==> src/rtl/cpu_pkg.sv <==
// cpu_pkg: opcodes, sequencer states, instruction field positions and opcode classification
package cpu_pkg;
    localparam int DATA_W = 32;
    localparam int NREG   = 16;
    localparam int OPC_W  = 5;

    localparam logic [OPC_W-1:0] OP_LD   = 5'd0;
    localparam logic [OPC_W-1:0] OP_LDI  = 5'd1;
    localparam logic [OPC_W-1:0] OP_ST   = 5'd2;
    localparam logic [OPC_W-1:0] OP_ADD  = 5'd3;
    localparam logic [OPC_W-1:0] OP_SUB  = 5'd4;
    localparam logic [OPC_W-1:0] OP_AND  = 5'd5;
    localparam logic [OPC_W-1:0] OP_OR   = 5'd6;
    localparam logic [OPC_W-1:0] OP_ROR  = 5'd7;
    localparam logic [OPC_W-1:0] OP_ROL  = 5'd8;
    localparam logic [OPC_W-1:0] OP_SHR  = 5'd9;
    localparam logic [OPC_W-1:0] OP_SHRA = 5'd10;
    localparam logic [OPC_W-1:0] OP_SHL  = 5'd11;
    localparam logic [OPC_W-1:0] OP_ADDI = 5'd12;
    localparam logic [OPC_W-1:0] OP_ANDI = 5'd13;
    localparam logic [OPC_W-1:0] OP_ORI  = 5'd14;
    localparam logic [OPC_W-1:0] OP_DIV  = 5'd15;
    localparam logic [OPC_W-1:0] OP_MUL  = 5'd16;
    localparam logic [OPC_W-1:0] OP_NEG  = 5'd17;
    localparam logic [OPC_W-1:0] OP_NOT  = 5'd18;
    localparam logic [OPC_W-1:0] OP_MFHI = 5'd19;
    localparam logic [OPC_W-1:0] OP_MFLO = 5'd20;
    localparam logic [OPC_W-1:0] OP_NOP  = 5'd26;
    localparam logic [OPC_W-1:0] OP_HALT = 5'd27;

    localparam int OP_HI = 31;
    localparam int OP_LO = 27;
    localparam int RA_HI = 26;
    localparam int RA_LO = 23;
    localparam int RB_HI = 22;
    localparam int RB_LO = 19;
    localparam int RC_HI = 18;
    localparam int RC_LO = 15;

    typedef enum logic [3:0] {
        S_IDLE, S_F0, S_F1, S_F2, S_T3, S_T4, S_T5, S_T6, S_T7, S_HALT
    } state_t;

    typedef enum logic [3:0] {
        K_NOP, K_RR, K_IMM, K_UN, K_MD, K_MF, K_LD, K_ST, K_HALT
    } kind_t;

    function automatic kind_t op_kind(input logic [OPC_W-1:0] op);
        case (op)
            OP_ADD, OP_SUB, OP_AND, OP_OR, OP_ROR, OP_ROL,
            OP_SHR, OP_SHRA, OP_SHL:         return K_RR;
            OP_ADDI, OP_ANDI, OP_ORI, OP_LDI: return K_IMM;
            OP_NEG, OP_NOT:                  return K_UN;
            OP_MUL, OP_DIV:                  return K_MD;
            OP_MFHI, OP_MFLO:                return K_MF;
            OP_LD:                           return K_LD;
            OP_ST:                           return K_ST;
            OP_HALT:                         return K_HALT;
            default:                         return K_NOP;
        endcase
    endfunction

    function automatic logic [OPC_W-1:0] imm_alu(input logic [OPC_W-1:0] op);
        return op == OP_ANDI ? OP_AND : op == OP_ORI ? OP_OR : OP_ADD;
    endfunction
endpackage

==> src/rtl/reg_decoder_4to16.sv <==
// reg_decoder_4to16: register index to one-hot enable vector, all zero when disabled
module reg_decoder_4to16 (
    input  logic [3:0]  idx,
    input  logic        en,
    output logic [15:0] onehot
);
    assign onehot = en ? 16'(1) << idx : '0;
endmodule

==> src/rtl/control_sequencer.sv <==
// control_sequencer: hardwired fetch/decode/execute T-state control unit
module control_sequencer
    import cpu_pkg::*;
(
    input  logic              clock,
    input  logic              clear,
    input  logic [DATA_W-1:0] ir,
    input  logic              mem_ready,
    output logic [NREG-1:0]   Rin,
    output logic [NREG-1:0]   Rout,
    output logic              PCout,
    output logic              PCin,
    output logic              IncPC,
    output logic              IRin,
    output logic              MARin,
    output logic              MDRin,
    output logic              MDRout,
    output logic              read,
    output logic              write,
    output logic              Yin,
    output logic              Zin,
    output logic              Zhighout,
    output logic              Zlowout,
    output logic              HIin,
    output logic              LOin,
    output logic              HIout,
    output logic              LOout,
    output logic              Cout,
    output logic [OPC_W-1:0]  alu_op,
    output logic              run
);
    state_t           state;
    kind_t            kind;
    logic [OPC_W-1:0] op;
    logic [3:0]       ra, rb, rc, rout_idx;
    logic             rin_en, rout_en;
    logic             unused_c;

    assign op       = ir[OP_HI:OP_LO];
    assign ra       = ir[RA_HI:RA_LO];
    assign rb       = ir[RB_HI:RB_LO];
    assign rc       = ir[RC_HI:RC_LO];
    assign kind     = op_kind(op);
    assign unused_c = ^ir[RC_LO-1:0];

    // state sequencing; clear wins over every transition, including memory waits
    always_ff @(posedge clock) begin
        if (clear) state <= S_IDLE;
        else begin
            case (state)
                S_IDLE:  state <= S_F0;
                S_F0:    state <= S_F1;
                S_F1:    state <= mem_ready ? S_F2 : S_F1;
                S_F2:    state <= S_T3;
                S_T3:    state <= kind == K_HALT ? S_HALT : (kind == K_NOP || kind == K_MF) ? S_F0 : S_T4;
                S_T4:    state <= kind == K_UN ? S_F0 : S_T5;
                S_T5:    state <= (kind == K_RR || kind == K_IMM) ? S_F0 : S_T6;
                S_T6:    state <= kind == K_MD ? S_F0 : (kind == K_LD && !mem_ready) ? S_T6 : S_T7;
                S_T7:    state <= (kind == K_ST && !mem_ready) ? S_T7 : S_F0;
                S_HALT:  state <= S_HALT;
                default: state <= S_IDLE;
            endcase
        end
    end

    // Moore control word from state and instruction fields only
    always_comb begin
        {PCout, PCin, IncPC, IRin, MARin, MDRin, MDRout, read, write} = '0;
        {Yin, Zin, Zhighout, Zlowout, HIin, LOin, HIout, LOout, Cout} = '0;
        alu_op   = '0;
        rin_en   = 1'b0;
        rout_en  = 1'b0;
        rout_idx = rb;
        run      = state != S_IDLE && state != S_HALT;
        case (state)
            S_F0: {PCout, MARin, IncPC} = 3'b111;
            S_F1: {read, MDRin} = 2'b11;
            S_F2: {MDRout, IRin} = 2'b11;
            S_T3: case (kind)
                K_RR, K_IMM, K_LD, K_ST: {rout_en, Yin} = 2'b11;
                K_UN: begin
                    {rout_en, Zin} = 2'b11;
                    alu_op = op;
                end
                K_MD: begin
                    {rout_en, Yin} = 2'b11;
                    rout_idx = ra;
                end
                K_MF: begin
                    HIout  = op == OP_MFHI;
                    LOout  = op == OP_MFLO;
                    rin_en = 1'b1;
                end
                default: ;
            endcase
            S_T4: case (kind)
                K_RR: begin
                    {rout_en, Zin} = 2'b11;
                    rout_idx = rc;
                    alu_op = op;
                end
                K_IMM: begin
                    {Cout, Zin} = 2'b11;
                    alu_op = imm_alu(op);
                end
                K_LD, K_ST: begin
                    {Cout, Zin} = 2'b11;
                    alu_op = OP_ADD;
                end
                K_UN: {Zlowout, rin_en} = 2'b11;
                K_MD: begin
                    {rout_en, Zin} = 2'b11;
                    alu_op = op;
                end
                default: ;
            endcase
            S_T5: case (kind)
                K_RR, K_IMM: {Zlowout, rin_en} = 2'b11;
                K_MD:        {Zlowout, LOin} = 2'b11;
                K_LD, K_ST:  {Zlowout, MARin} = 2'b11;
                default: ;
            endcase
            S_T6: case (kind)
                K_MD: {Zhighout, HIin} = 2'b11;
                K_LD: {read, MDRin} = 2'b11;
                K_ST: begin
                    {rout_en, MDRin} = 2'b11;
                    rout_idx = ra;
                end
                default: ;
            endcase
            S_T7: case (kind)
                K_LD: {MDRout, rin_en} = 2'b11;
                K_ST: {MDRout, write} = 2'b11;
                default: ;
            endcase
            default: ;
        endcase
    end

    reg_decoder_4to16 u_rin (
        .idx    (ra),
        .en     (rin_en),
        .onehot (Rin)
    );

    reg_decoder_4to16 u_rout (
        .idx    (rout_idx),
        .en     (rout_en),
        .onehot (Rout)
    );
endmodule

==> config.mk <==
export PLATFORM = ihp-sg13g2
export DESIGN_NAME = control_sequencer
export DESIGN_NICKNAME = d
export VERILOG_FILES = /design/src/rtl/cpu_pkg.sv /design/src/rtl/reg_decoder_4to16.sv /design/src/rtl/control_sequencer.sv
export SDC_FILE = /design/constraint.sdc
export NUM_CORES = 1
export LEC_CHECK = 0
export BUFFER_PORTS_ARGS = -buffer_cell sg13g2_buf_2
export CORE_MARGIN = 20
export CORE_UTILIZATION = 53
export CTS_BUF_LIST = sg13g2_buf_2
export DETAILED_ROUTE_END_ITERATION = 10
export PLACE_DENSITY = 0.91
export SETUP_SLACK_MARGIN = 0.2
export SLEW_MARGIN = 20
export SYNTH_ARGS = -nofsm -noshare
export SYNTH_HDL_FRONTEND = slang
export SYNTH_SLANG_ARGS = --single-unit
==> constraint.sdc <==
create_clock -name clock -period 3.7 [get_ports clock]
set_clock_uncertainty 0.1 [all_clocks]
set_input_delay 0.185 -clock clock [delete_from_list [all_inputs] [get_ports clock]]
set_output_delay 0.185 -clock clock [all_outputs]
set_load 0.1 [all_outputs]
After elaboration in Yosys (flattened, before gate mapping):

Memories as Yosys holds them, arrays and structs flattened.
Index checks and enable logic that the tools add are counted.
Widths: inputs -> output; s select.

* register bits after elaboration: 4
* bits in latches: 0
* RAM bits: 0
* bits in read-only memories: 128
* output and inout bits: 56
* memories kept: 1

Memories
* (no name shown): depth 32, bits a word 4, rd ports 1, clocked after memory_dff 0, write ports 0, RTL line cpu_pkg.sv:49 `case (op)`

* add/sub/neg operators: 0
* multiply operators: 0
* divide/modulo/power cells: 0
* order comparisons: 0
* eq/ne operators: 22
* shift-type cells: 2
* mux-type cells: 50
* bitwise logic cells: 0
* reduce and logical (&&, ||, !) cells: 15

Operator list (number)
* $pmux 4 s10: 1
* $eq 4x3->1 const B: 8
* $mux 16: 2
* $shl 1x4->16 const A: 2
* $mux 4: 7
* $mux 1: 23
* $eq 4x2->1 const B: 4
* $mux 3: 5
* $pmux 5 s3: 1
* $eq 4x4->1 const B: 3
* $pmux 1 s2: 6
* $pmux 4 s3: 1
* $eq 5x4->1 const B: 2
* $eq 5x5->1 const B: 2
* $pmux 5 s2: 1
* $eq 4x1->1 const B: 2
* $logic_not 4->1: 2
* $reduce_or 2->1: 3
* $reduce_or 6->1: 1
* $mux 5: 1
* $reduce_or 5->1: 1
* $ne 4x4->1 const B: 1
* $pmux 1 s4: 1
* $reduce_bool 4->1: 1
* other kinds (5): 8

Longest topological paths before layout:

Gate-level depths: netlist (run 1).
An unclocked memory read counts as a cell.

* depth in word-level cells: 6
* gate-level depth with buffers: 9
* depth with buffers taken out: 7

Hierarchy:

From an unflattened synthesis (run 1), not the netlist that was laid out.

* cell total of the unflattened synthesis: 215
* area, all modules: 2213.3 um2

By module, submodules not included
* control_sequencer: times used 1, cells an instance 169, area each 1770.6 um2, seq. area each 196.0 um2
* reg_decoder_4to16: times used 2, cells an instance 23, area each 221.4 um2, seq. area each 0.0 um2

Worst setup path before layout (run 1):

Ideal clock, no wire load.

* path type: in2out
* start point: in ir[30]
* end point: out Rout[2]
* data arrival time: 2.064 ns
* required time: 3.415 ns
* path slack: 1.351 ns
* cell stages on the path: 8
* buffers on the path: 1
* path through: or2_1 > buf_4 > o21ai_1 > mux2_1 > a22oi_1 > and2_1 > nand3_1 > nor3_1

* longest elaborated chain between the ends: 6

Ends and longest elaborated chain
* start, declared: RTL line control_sequencer.sv:7 `input logic [DATA_W-1:0] ir,`
* $mem_v2 32x4 *
* $eq 4x2->1, or another cell as far along: RTL line control_sequencer.sv:79 `S_T3: case (kind)`
* $reduce_or 6->1 (no source line), or another cell as far along
* $mux 1, or another cell as far along: RTL line control_sequencer.sv:79
* $pmux 1 s3 or $shl 1x4->16 (tied branches): RTL line control_sequencer.sv:75, reg_decoder_4to16.sv:7
* $mux 16 *: RTL line reg_decoder_4to16.sv:7 `assign onehot = en ? 16'(1) << idx : '0;`
* end, declared: RTL line control_sequencer.sv:10 `output logic [NREG-1:0] Rout,`

Every way passes the cells marked *; elsewhere a longest branch is shown, timed or not.

Worst setup path in the final report (run 1):

* start point: in ir[31]
* end point: out Rout[2]

The elaborated chain is that of the path after synthesis.

==> out/qor.yml, run 1 <==
status: "complete, no violations"
mostFrequentLayoutCells: "77 x buf_2, 40 x nor2_1, 18 x nand2_1, 18 x nand2b_1"
io_pins: 91
tap_cells: 0
hp-start: "clear"
power.leakage_nw: 94.3
place_congestion: 0.622
grt.metal3_usage_pct: 12.6
regMostFlops: "state"
powerDensity_mw_per_mm2: 80.3
drc: 0
min_delay_path_depth: 3
wl_metal2_um: 3640
final_common_cell: "buf_2"
crit_required_ns: 3.41
placementRows: 17
wl_per_cell_um: 22.9
cts_buffers: 3
yosysWarnings: 1
slew_headroom_pct: 85.7
cts_hold_buffers: 0
critPathMaxStageDelay_ns: 0.25
fillers: 268
grtUsagemetal2_pct: 20.7
ys_types: 36
drv_slew: 0
fin_crit_ns: 2.23
placed_area_sq_mm: 0.00305
crit_path_top_delay_cell: "buf_2"
drive_gt1_share_pct: 26.7
ir_worst_vdd_mv: 1.13
grt-busiest-layer: "Metal2"
port_buffers: 74
ys_seq_area_share_pct: 7.71
clock_latency_ns: 0.13
synthTopCellsByArea: "nor2_1 11%, dfrbpq_1 7.7%, buf_8 7.4%"
timing.critical_path.from_type: "primary input"
final.setup.tns_ns: 0
cap_violations: 0
finalHoldViolCount: 0
r2r_start: "state[3]$_SDFF_PP0_"
path_cells: "buf_2 > buf_1 > buf_1 > nor4_2 > nor2b_2 > a221oi_1 > nand3b_1 > nand3_1 > nand3_1 > nor3_1 > buf_2"
top_regs: "state x4"
min_path_type: "in -> reg"
period_share_pct: 60.2
wl_metal3_um: 3310
core_sq_mm: 0.00441
tritoncts: "done"
h-tree-depth: 1
grt-ovfl-total: 0
syn_inst: 243
num_antenna_cells: 0
drt_first_iter_violations: 166
cp_max_fo: 8
antenna_found_initial: 0
use_metal4_pct: 0
area_growth_pct: 20.9
grtUsageTotal_pct: 8.08
yosys.area.top_type_share_pct: 11.4
ant_nets: 0
multi_input_area_sq_mm: 0.00199
dr.pass1.iters: 4
drv_fanout: 0
cts_resized: 0
cts_buffer_depth: 2
initial_core_util_pct: 57.6
cp-end-kind: "output pin"
grt_pass1_vias: 1742
routed_wirelength_um: 7280
cp-startpoint: "ir[31]"
grt_setup_unrepaired: "no"
num_vias: 1910
die-area_sq_mm: 0.0119
path_class: "in -> out"
die_w_um: 109
dpl.hpwl_um: 6120
grt_pass1_wl_um: 11200
cts_setup_buffers: 0
regArea_sq_um: 196
die_h_um: 109
clkSlewWorstSetupHoldPaths_ns: 0.03
crit_arrival_ns: 1.94
clock-sinks: 4
synth_area_sq_mm: 0.00254
dr_wl_metal4_um: 323
avgSynthCellArea_sq_um: 10.5
yosys.area.top_type: "nor2_1"
root_buffer: "buf_2"
stdcell_area_sq_mm: 0.00307
largest_reg_flops: 4
grt_start_max_net_pins: 9
fmax_mhz: 449
setup_viol: 0
ff2ff_path_depth: 8
synth_seq_cells: 4
tightest_slew_ns: 0.357
nets: 355
viasPerCell: 6.01
-- where the power goes --
| part | internal (W) | switching, W |
|---|---|---|
| Clock | 0.0000158 | 0.0000100 |
| Sequential | 0.0000630 | 0.00000258 |
| Combinational | 0.0000465 | 0.000109 |
| Total | 0.000125 | 0.000121 |
-- synth_stat cells (all sizes together) --
library cell,n
mux2,5
buf,19
tiehi,1
tielo,1
nor4,8
nand2,19
xor2,1
nand2b,19
a21o,1
or2,7
or3,1
a21oi,17
dfrbpq,4
a221oi,4
o21ai,15
nand4,1
nand3b,8
xnor2,2
and2,10
inv,10
nor3,17
a22oi,12
nand3,6
and3,2
nor2,41
nor2b,12
-- per-layer routing --
layer,share of wire (%),up-vias
Metal5,0,-
Metal4,4.4,0
Metal3,45,66
Metal2,50,866
Metal1,-,978
-- stage by stage --
| stage | power (W) | cells | hold WS, ns | utilization, % | worst slack (ns) |
|---|---|---|---|---|---|
| after floorplan | 0.000197 | 246 | 0.234 | - | 1.35 |
| after global placement | 0.000216 | 315 | 0.305 | 69.1 | 1.52 |
| after detailed placement | 0.000219 | 315 | 0.308 | 69.1 | 1.51 |
| after CTS | 0.000246 | 318 | 0.165 | 69.7 | 1.50 |
| after global routing | 0.000261 | 318 | 0.182 | 69.7 | 1.32 |
| final | 0.000247 | 318 | 0.169 | 69.7 | 1.47 |
-- cell type report --
class / count / area share [%]
Clock buffer: 3 / 0.885
Inverter: 10 / 1.77
Multi-Input combinational cell: 208 / 64.6
Sequential cell: 4 / 6.38
Tie cell: 5 / 1.18
Timing Repair Buffer: 88 / 25.1
-- path summary, 6_finish.rpt --
path | slack [ns] | endpoint
hold reg to reg | 0.32 | state[1]$_SDFF_PP0_
hold / removal | 0.17 | state[1]$_SDFF_PP0_
setup reg to reg | 2.38 | state[0]$_SDFF_PP0_
setup / recovery | 1.47 | Rout[2]
-- critical path: cells and delay by family --
| kind | cells | cell delay (ns) |
|---|---|---|
| AND/OR/NAND/NOR | 6 | 0.98 |
| AO/OA/AOI/OAI | 1 | 0.14 |
| buffers and inverters | 4 | 0.64 |
-- logic make-up after synthesis --
logic type	count (synthesis)	share of synthesized area, %
AND/OR/NAND/NOR	151	53.3
AO/OA/AOI/OAI	49	19.5
other	2	0.571
buffers and inverters	29	13.6
XOR/XNOR	3	1.71
multiplexers	5	3.57
flip-flops	4	7.71
(Power assumes the default switching activity.)
==> run 2: changes to the inputs <==
Settings changed: ABC_AREA set to 1, CORE_UTILIZATION 53 to 49, PLACE_DENSITY 0.91 to 0.86.
Clock period 3.7 ns to 2.3 ns, I/O delays scaled along.
==> run 2 against run 1 <==
Cell count is 11% higher; sequential power is 91% higher; global-route usage is 0.18 points lower; area after synthesis is 3.9% lower; worst setup slack worse by 1.1 ns; critical path depth is 2 higher; via count is 2.1% higher; non-clock buffer count is 4 lower; register-to-register slack worse by 1.4 ns; die area is 2.5% higher; largest cell class unchanged.
==> out/qor.yml, run 2 <==
core_sq_mm: 0.00450  # was 0.00441 sq mm
grt_pass1_wl_um: 11300  # was 11,200 um
die-area_sq_mm: 0.0122  # was 0.0119 sq mm
synthTopCellsByArea: "nand2_1 15%, nor2b_1 11%, nor3_1 9.7%"  # was nor2_1 11%, dfrbpq_1 7.7%, buf_8 7.4%
grt-ovfl-total: 0  # unchanged
die_w_um: 111  # was 109 um
status: "complete, no violations"  # unchanged
cts_buffers: 3  # unchanged
drv_fanout: 0  # unchanged
grtUsageTotal_pct: 7.90  # was 8.08%
crit_required_ns: 2.09  # was 3.41 ns
setup_ws_ns: 0.340  # was 1.47 ns
synth_seq_cells: 4  # unchanged
drv_slew: 0  # unchanged
period_share_pct: 85.2
num_antenna_cells: 0  # unchanged
avgSynthCellArea_sq_um: 9.12  # was 10.5 sq um
final.setup.tns_ns: 0  # unchanged
synthTopCellsByCount: "49 x nand2_1, 31 x nor2_1, 29 x nor2b_1, 26 x inv_1, 26 x nor3_1"  # was 40 x nor2_1, 18 x nand2_1, 18 x nand2b_1, 16 x a21oi_1, 16 x nor3_1
wl_metal3_um: 2960  # was 3310 um
finalHoldViolCount: 0  # unchanged
timing.critical_path.from_type: "flip-flop"  # was primary input
crit_arrival_ns: 1.74  # was 1.94 ns
fin_crit_ns: 1.96
synth-simple-area-share_pct: 70.8  # was 53.3%
synthXorXnorAreaFrac_pct: 0.594  # was 1.71%
dpl.hpwl_um: 6210  # was 6120 um
yosysWarnings: 1  # unchanged
mostFrequentLayoutCells: "65 x buf_2, 48 x nand2_1, 29 x nor2b_1"  # was 77 x buf_2, 40 x nor2_1, 18 x nand2_1, 18 x nand2b_1
yosys.area.top_type_share_pct: 14.6  # was 11.4%
synth.area.mux_share_pct: 0  # was 3.57%
place_ws_ns: 0.338  # was 1.51 ns
io_pins: 91  # unchanged
synth_most_common_cell: "nand2_1"  # was nor2_1
drive_gt1_share_pct: 33.5  # was 26.7%
largest_reg_flops: 4  # unchanged
synth_compound_area_share_pct: 9.58  # was 19.5%
clkSlewWorstSetupHoldPaths_ns: 0.03  # about the same
clock_latency_ns: 0.13  # about the same
powerDensity_mw_per_mm2: 185  # was 80.3 mW/mm^2
root_buffer: "buf_2"  # unchanged
grt_start_max_net_pins: 9  # unchanged
h-tree-depth: 1  # unchanged
final_common_cell: "buf_2"  # unchanged
area_growth_pct: 37.6  # was 20.9%
die_h_um: 111  # was 109 um
routed_wirelength_um: 7370  # was 7280 um
drt_first_iter_violations: 95  # was 166
regMostFlops: "state"  # unchanged
port_buffers: 74  # unchanged
syn_inst: 268  # was 243
tap_cells: 0  # unchanged
place_congestion: 0.571  # was 0.622
power.leakage_nw: 90.0  # was 94.3 nW
dr.pass1.iters: 4  # unchanged
slew_headroom_pct: 91.1  # was 85.7%
synth_comb_area_leader: "simple AND/OR/NAND/NOR gates"  # unchanged
ir_worst_vdd_mv: 3.04  # was 1.13 mV
placementRows: 17  # unchanged
wl_metal2_um: 4150  # was 3640 um
ys_types: 27  # was 36
num_vias: 1951  # was 1,910
cap_violations: 0  # unchanged
ys_seq_area_share_pct: 8.02  # was 7.71%
synth_ff_type: "dfrbpq_1"  # unchanged
wl_per_cell_um: 20.9  # was 22.9 um
fillers: 245  # was 268
min_path_type: "in -> reg"  # unchanged
stdcell_area_sq_mm: 0.00336  # was 0.00307 sq mm
cp_max_fo: 7  # was 8
viasPerCell: 5.54  # was 6.01
drc: 0  # unchanged
fmax_mhz: 510
tritoncts: "done"  # unchanged
grt_pass1_vias: 1822  # was 1,742
top_regs: "state x4"  # unchanged
clock-sinks: 4  # unchanged
cts_buffer_depth: 2  # unchanged
path_class: "reg -> out"  # was in -> out
yosys.area.top_type: "nand2_1"  # was nor2_1
grt_setup_unrepaired: "no"  # unchanged
nets: 389  # was 355
setup_viol: 0  # unchanged
ant_nets: 0  # unchanged
placed_area_sq_mm: 0.00317  # was 0.00305 sq mm
topRoutingLayerUsed: "Metal4"  # unchanged
cp-end-kind: "output pin"  # unchanged
initial_core_util_pct: 54.3  # was 57.6%
antenna_found_initial: 0  # unchanged
dr_wl_metal4_um: 257  # was 323 um
cts_hold_buffers: 0  # unchanged
synth_area_sq_mm: 0.00244  # was 0.00254 sq mm
tightest_slew_ns: 0.224  # was 0.357 ns
==> run 2: cell count changes after synthesis, sizes merged, moves of 5 or more <==
| cell | change |
|---|---|
| a22oi | -12 |
| and2 | -10 |
| buf | -13 |
| inv | +22 |
| mux2 | -5 |
| nand2 | +38 |
| nand2b | -11 |
| nand3 | +18 |
| nand3b | -6 |
| nor2b | +18 |
| nor3 | +12 |
| o21ai | -5 |
| or2 | -7 |
==> run 2: power breakdown <==
part	switching, W	internal (W)	total [W]
Sequential	0.0000110	0.000114	0.000125
Combinational	0.000351	0.000105	0.000457
Clock	0.0000168	0.0000254	0.0000423
Total	0.000379	0.000245	0.000624
==> run 2: per-stage QoR <==
stage	utilization, %	power, W	std cells	hold slack (ns)
6_report	74.7	0.000624	352	0.103
5_1_grt	74.7	0.000656	352	0.116
4_1_cts	71.0	0.000610	345	0.106
3_5_place_dp	70.4	0.000567	342	0.245
3_3_place_gp	70.4	0.000564	342	0.239
2_1_floorplan	-	0.000477	271	0.164
==> run 2: routing by layer <==
layer	vias to the layer above	track usage [%]
Metal4	0	0
Metal5	-	0
Metal1	1032	-
Metal2	864	21.7
Metal3	55	11.3
==> run 2: worst paths after layout <==
kind                         endpoint  slack (ns)                start  cells after the start
setup / recovery              Rout[3]        0.34  state[2]$_SDFF_PP0_                     13
hold reg to reg   state[3]$_SDFF_PP0_        0.31  state[2]$_SDFF_PP0_                      3
setup reg to reg  state[0]$_SDFF_PP0_        0.98  state[2]$_SDFF_PP0_                      8
hold / removal    state[3]$_SDFF_PP0_        0.10                clear                      3
==> run 2: logic make-up after synthesis <==
group | count (synthesis)
DFF | 4
other | 2
AOI/OAI and AO/OA | 25
and+or+nand+nor | 198
buffers and inverters | 38
xor gates and xnor gates | 1
==> run 2: layout make-up <==
type	count	area [sq um]	share of cell area (%)
clock buffers	3	27.2	0.809
flip-flops and latches	4	196	5.83
multi-input cells	224	2070	61.4
tie cells	5	36.3	1.08
repair buffers	84	846	25.1
inverters	32	192	5.72
==> run 2: what timing repair did <==
action	4_1_cts	5_1_grt
setup buffers	0	7
resized for setup	0	20
endpoints found under the setup margin	0	27
==> run 2: critical path, stage by stage (launching register included) <==
cell	delay [ns]
dfrbpq_1	0.20
inv_1	0.07
nor2_2	0.10
inv_1	0.11
nor3_2	0.15
nand4_1	0.19
nand2_2	0.13
nand2_1	0.07
nand2b_1	0.07
inv_1	0.04
nand2_1	0.07
nand3_1	0.11
nor2b_1	0.08
buf_2	0.23
==> run 3: changes to the inputs <==
Settings changed: CELL_PAD_IN_SITES_DETAIL_PLACEMENT set to 1, CELL_PAD_IN_SITES_GLOBAL_PLACEMENT set to 1, CORE_UTILIZATION 49 to 32, PLACE_DENSITY 0.86 to 0.85.
==> run 3 against run 2 <==
Hold slack improved by 0.014 ns; maximum frequency fell by 1.9%; worst setup slack got worse by 0.039 ns; sequential share of layout area barely moved.
==> out/qor.yml, run 3 (same netlist as run 2, synthesis figures left out) <==
cap_violations: 0  # unchanged
final.setup.tns_ns: 0  # unchanged
dpl.hpwl_um: 7180  # was 6210 um
core_sq_mm: 0.00722  # was 0.00450 sq mm
cp-startpoint: "state[2]$_SDFF_PP0_"  # unchanged
place_congestion: 0.531  # was 0.571
antenna_found_initial: 0  # unchanged
viasPerCell: 5.50  # was 5.54
nets: 389  # unchanged
drv_slew: 0  # unchanged
crit_path_top_delay_cell: "dfrbpq_1"  # was buf_2
r2r_start: "state[2]$_SDFF_PP0_"  # unchanged
crit_path_end: "Rout[7]"  # was Rout[3]
clock_latency_ns: 0.13  # about the same
setup_viol: 0  # unchanged
die-area_sq_mm: 0.0162  # was 0.0122 sq mm
critPathTopFamily: "simple AND/OR/NAND/NOR gates"  # unchanged
placementRows: 22  # was 17
h-tree-depth: 1  # unchanged
drv_fanout: 0  # unchanged
cp-end-kind: "output pin"  # unchanged
reg2reg_to: "state[1]$_SDFF_PP0_"  # was state[0]$_SDFF_PP0_
cts_buffer_depth: 2  # unchanged
path_cells: "inv_1 > nor2_2 > inv_1 > nor3_2 > nand4_1 > nand2_2 > nand2_1 > nand2b_1 > inv_1 > nand2_1 > nand3_1 > nor2b_1 > buf_8"  # was inv_1 > nor2_2 > inv_1 > nor3_2 > nand4_1 > nand2_2 > nand2_1 > nand2b_1 > inv_1 > nand2_1 > nand3_1 > nor2b_1 > buf_2
cp.depth: 13  # unchanged
regMostFlops: "state"  # unchanged
instances_no_fill: 352  # unchanged
clock-sinks: 4  # unchanged
die_w_um: 127  # was 111 um
die_h_um: 127  # was 111 um
routed_wirelength_um: 8230  # was 7370 um
grt_pass1_wl_um: 12600  # was 11,300 um
largest_reg_flops: 4  # unchanged
num_antenna_cells: 0  # unchanged
wl_per_cell_um: 23.4  # was 20.9 um
fin_crit_ns: 2.00  # was 1.96 ns
crit_required_ns: 2.09  # about the same
drt_first_iter_violations: 85  # was 95
grt_pass1_vias: 1977  # was 1,822
tritoncts: "done"  # unchanged
r2r_slack_ns: 0.99  # was 0.98 ns
port_buffers: 74  # unchanged
cts_buffers: 3  # unchanged
timing.critical_path.from_type: "flip-flop"  # unchanged
dp_cells: 343  # was 342
mostFrequentLayoutCells: "63 x buf_2, 47 x nand2_1, 29 x nor2_1, 29 x nor2b_1, 26 x inv_1"  # was 65 x buf_2, 48 x nand2_1, 29 x nor2b_1
period_share_pct: 86.9  # was 85.2%
grtUsageTotal_pct: 6.67  # was 7.90%
power.leakage_nw: 217  # was 90.0 nW
ff2ff_path_depth: 9  # was 8
area_growth_pct: 38.5  # was 37.6%
grt-ovfl-total: 0  # unchanged
grt_start_max_net_pins: 9  # unchanged
crit_arrival_ns: 1.78  # was 1.74 ns
critPathMaxStageDelay_ns: 0.20  # was 0.23 ns
tightest_slew_ns: 0.240  # was 0.224 ns
grt_setup_unrepaired: "yes"  # was no
num_vias: 1935  # was 1,951
top_regs: "state x4"  # unchanged
crit_buf_inv: 4  # unchanged
root_buffer: "buf_2"  # unchanged
status: "complete, no violations"  # unchanged
final_common_cell: "buf_2"  # unchanged
io_pins: 91  # unchanged
cpMostUsedCell: "inv_1"  # unchanged
cp_max_fo: 7  # unchanged
initial_core_util_pct: 33.8  # was 54.3%
fillers: 622  # was 245
slew_headroom_pct: 90.4  # was 91.1%
finalHoldWorstSlack_ns: 0.116  # was 0.103 ns
drc: 0  # unchanged
drive_gt1_share_pct: 33.5  # unchanged
path_class: "reg -> out"  # unchanged
cts_hold_buffers: 0  # unchanged
min_path_type: "in -> reg"  # unchanged
min_delay_path_depth: 3  # unchanged
tap_cells: 0  # unchanged
ant_nets: 0  # unchanged
ir_worst_vdd_mv: 3.27  # was 3.04 mV
dr.pass1.iters: 4  # unchanged
clkSlewWorstSetupHoldPaths_ns: 0.03  # about the same
fmax_mhz: 500  # was 510 MHz
powerDensity_mw_per_mm2: 185  # about the same
finalHoldViolCount: 0  # unchanged
[run 3: how the worst min path moves through the flow]
stage | from | end | slack (ns)
after CTS | clear | state[3]$_SDFF_PP0_ | 0.12
after floorplan | clear | state[0]$_SDFF_PP0_ | 0.16
after global routing | clear | state[3]$_SDFF_PP0_ | 0.13
final | clear | state[0]$_SDFF_PP0_ | 0.12
after detailed placement | clear | state[0]$_SDFF_PP0_ | 0.26
after global placement | clear | state[3]$_SDFF_PP0_ | 0.25
[run 3: area by class of cell]
| cell class | count | area [sq um] | area share, % |
|---|---|---|---|
| flip-flops and latches | 4 | 196 | 5.79 |
| repair buffers | 84 | 865 | 25.6 |
| clock buffers | 3 | 27.2 | 0.804 |
| multi-input cells | 224 | 2070 | 61.1 |
| tie cells | 5 | 36.3 | 1.07 |
| inverters | 32 | 192 | 5.68 |
[run 3: repair_timing]
| action | in CTS | in global routing |
|---|---|---|
| setup buffers | 0 | 6 |
| setup endpoints to repair | 1 | 16 |
| resized for setup | 1 | 22 |
| pin swaps | 0 | 4 |
[run 3: routing by layer]
metal	up-vias	wire (um)	GRT usage, %	share of wire (%)
Metal1	1029	-	-	-
Metal2	894	4920	18.4	60
Metal4	0	62	0	0.75
Metal5	-	0	0	0
Metal3	12	3250	9.42	40
[run 3: power breakdown]
part	total, W	internal (W)	switching [W]
logic	0.000459	0.000105	0.000354
registers	0.000125	0.000114	0.0000114
clock network	0.0000420	0.0000254	0.0000164
total	0.000626	0.000244	0.000382
[run 3: through the flow]
stage	util, %	setup slack, ns	instance area, sq um	total power [W]
final	46.8	0.302	3380	0.000626
after global routing	46.8	0.126	3380	0.000658
after global placement	44.0	0.343	3180	0.000565
after CTS	44.4	0.209	3210	0.000619
after detailed placement	44.0	0.317	3180	0.000576
after floorplan	-	0.0441	2540	0.000477
[run 3: tightest hold or removal path: stages]
cell and delay [ns]:
buf_2 0.05, nand2b_1 0.10, a21oi_1 0.04
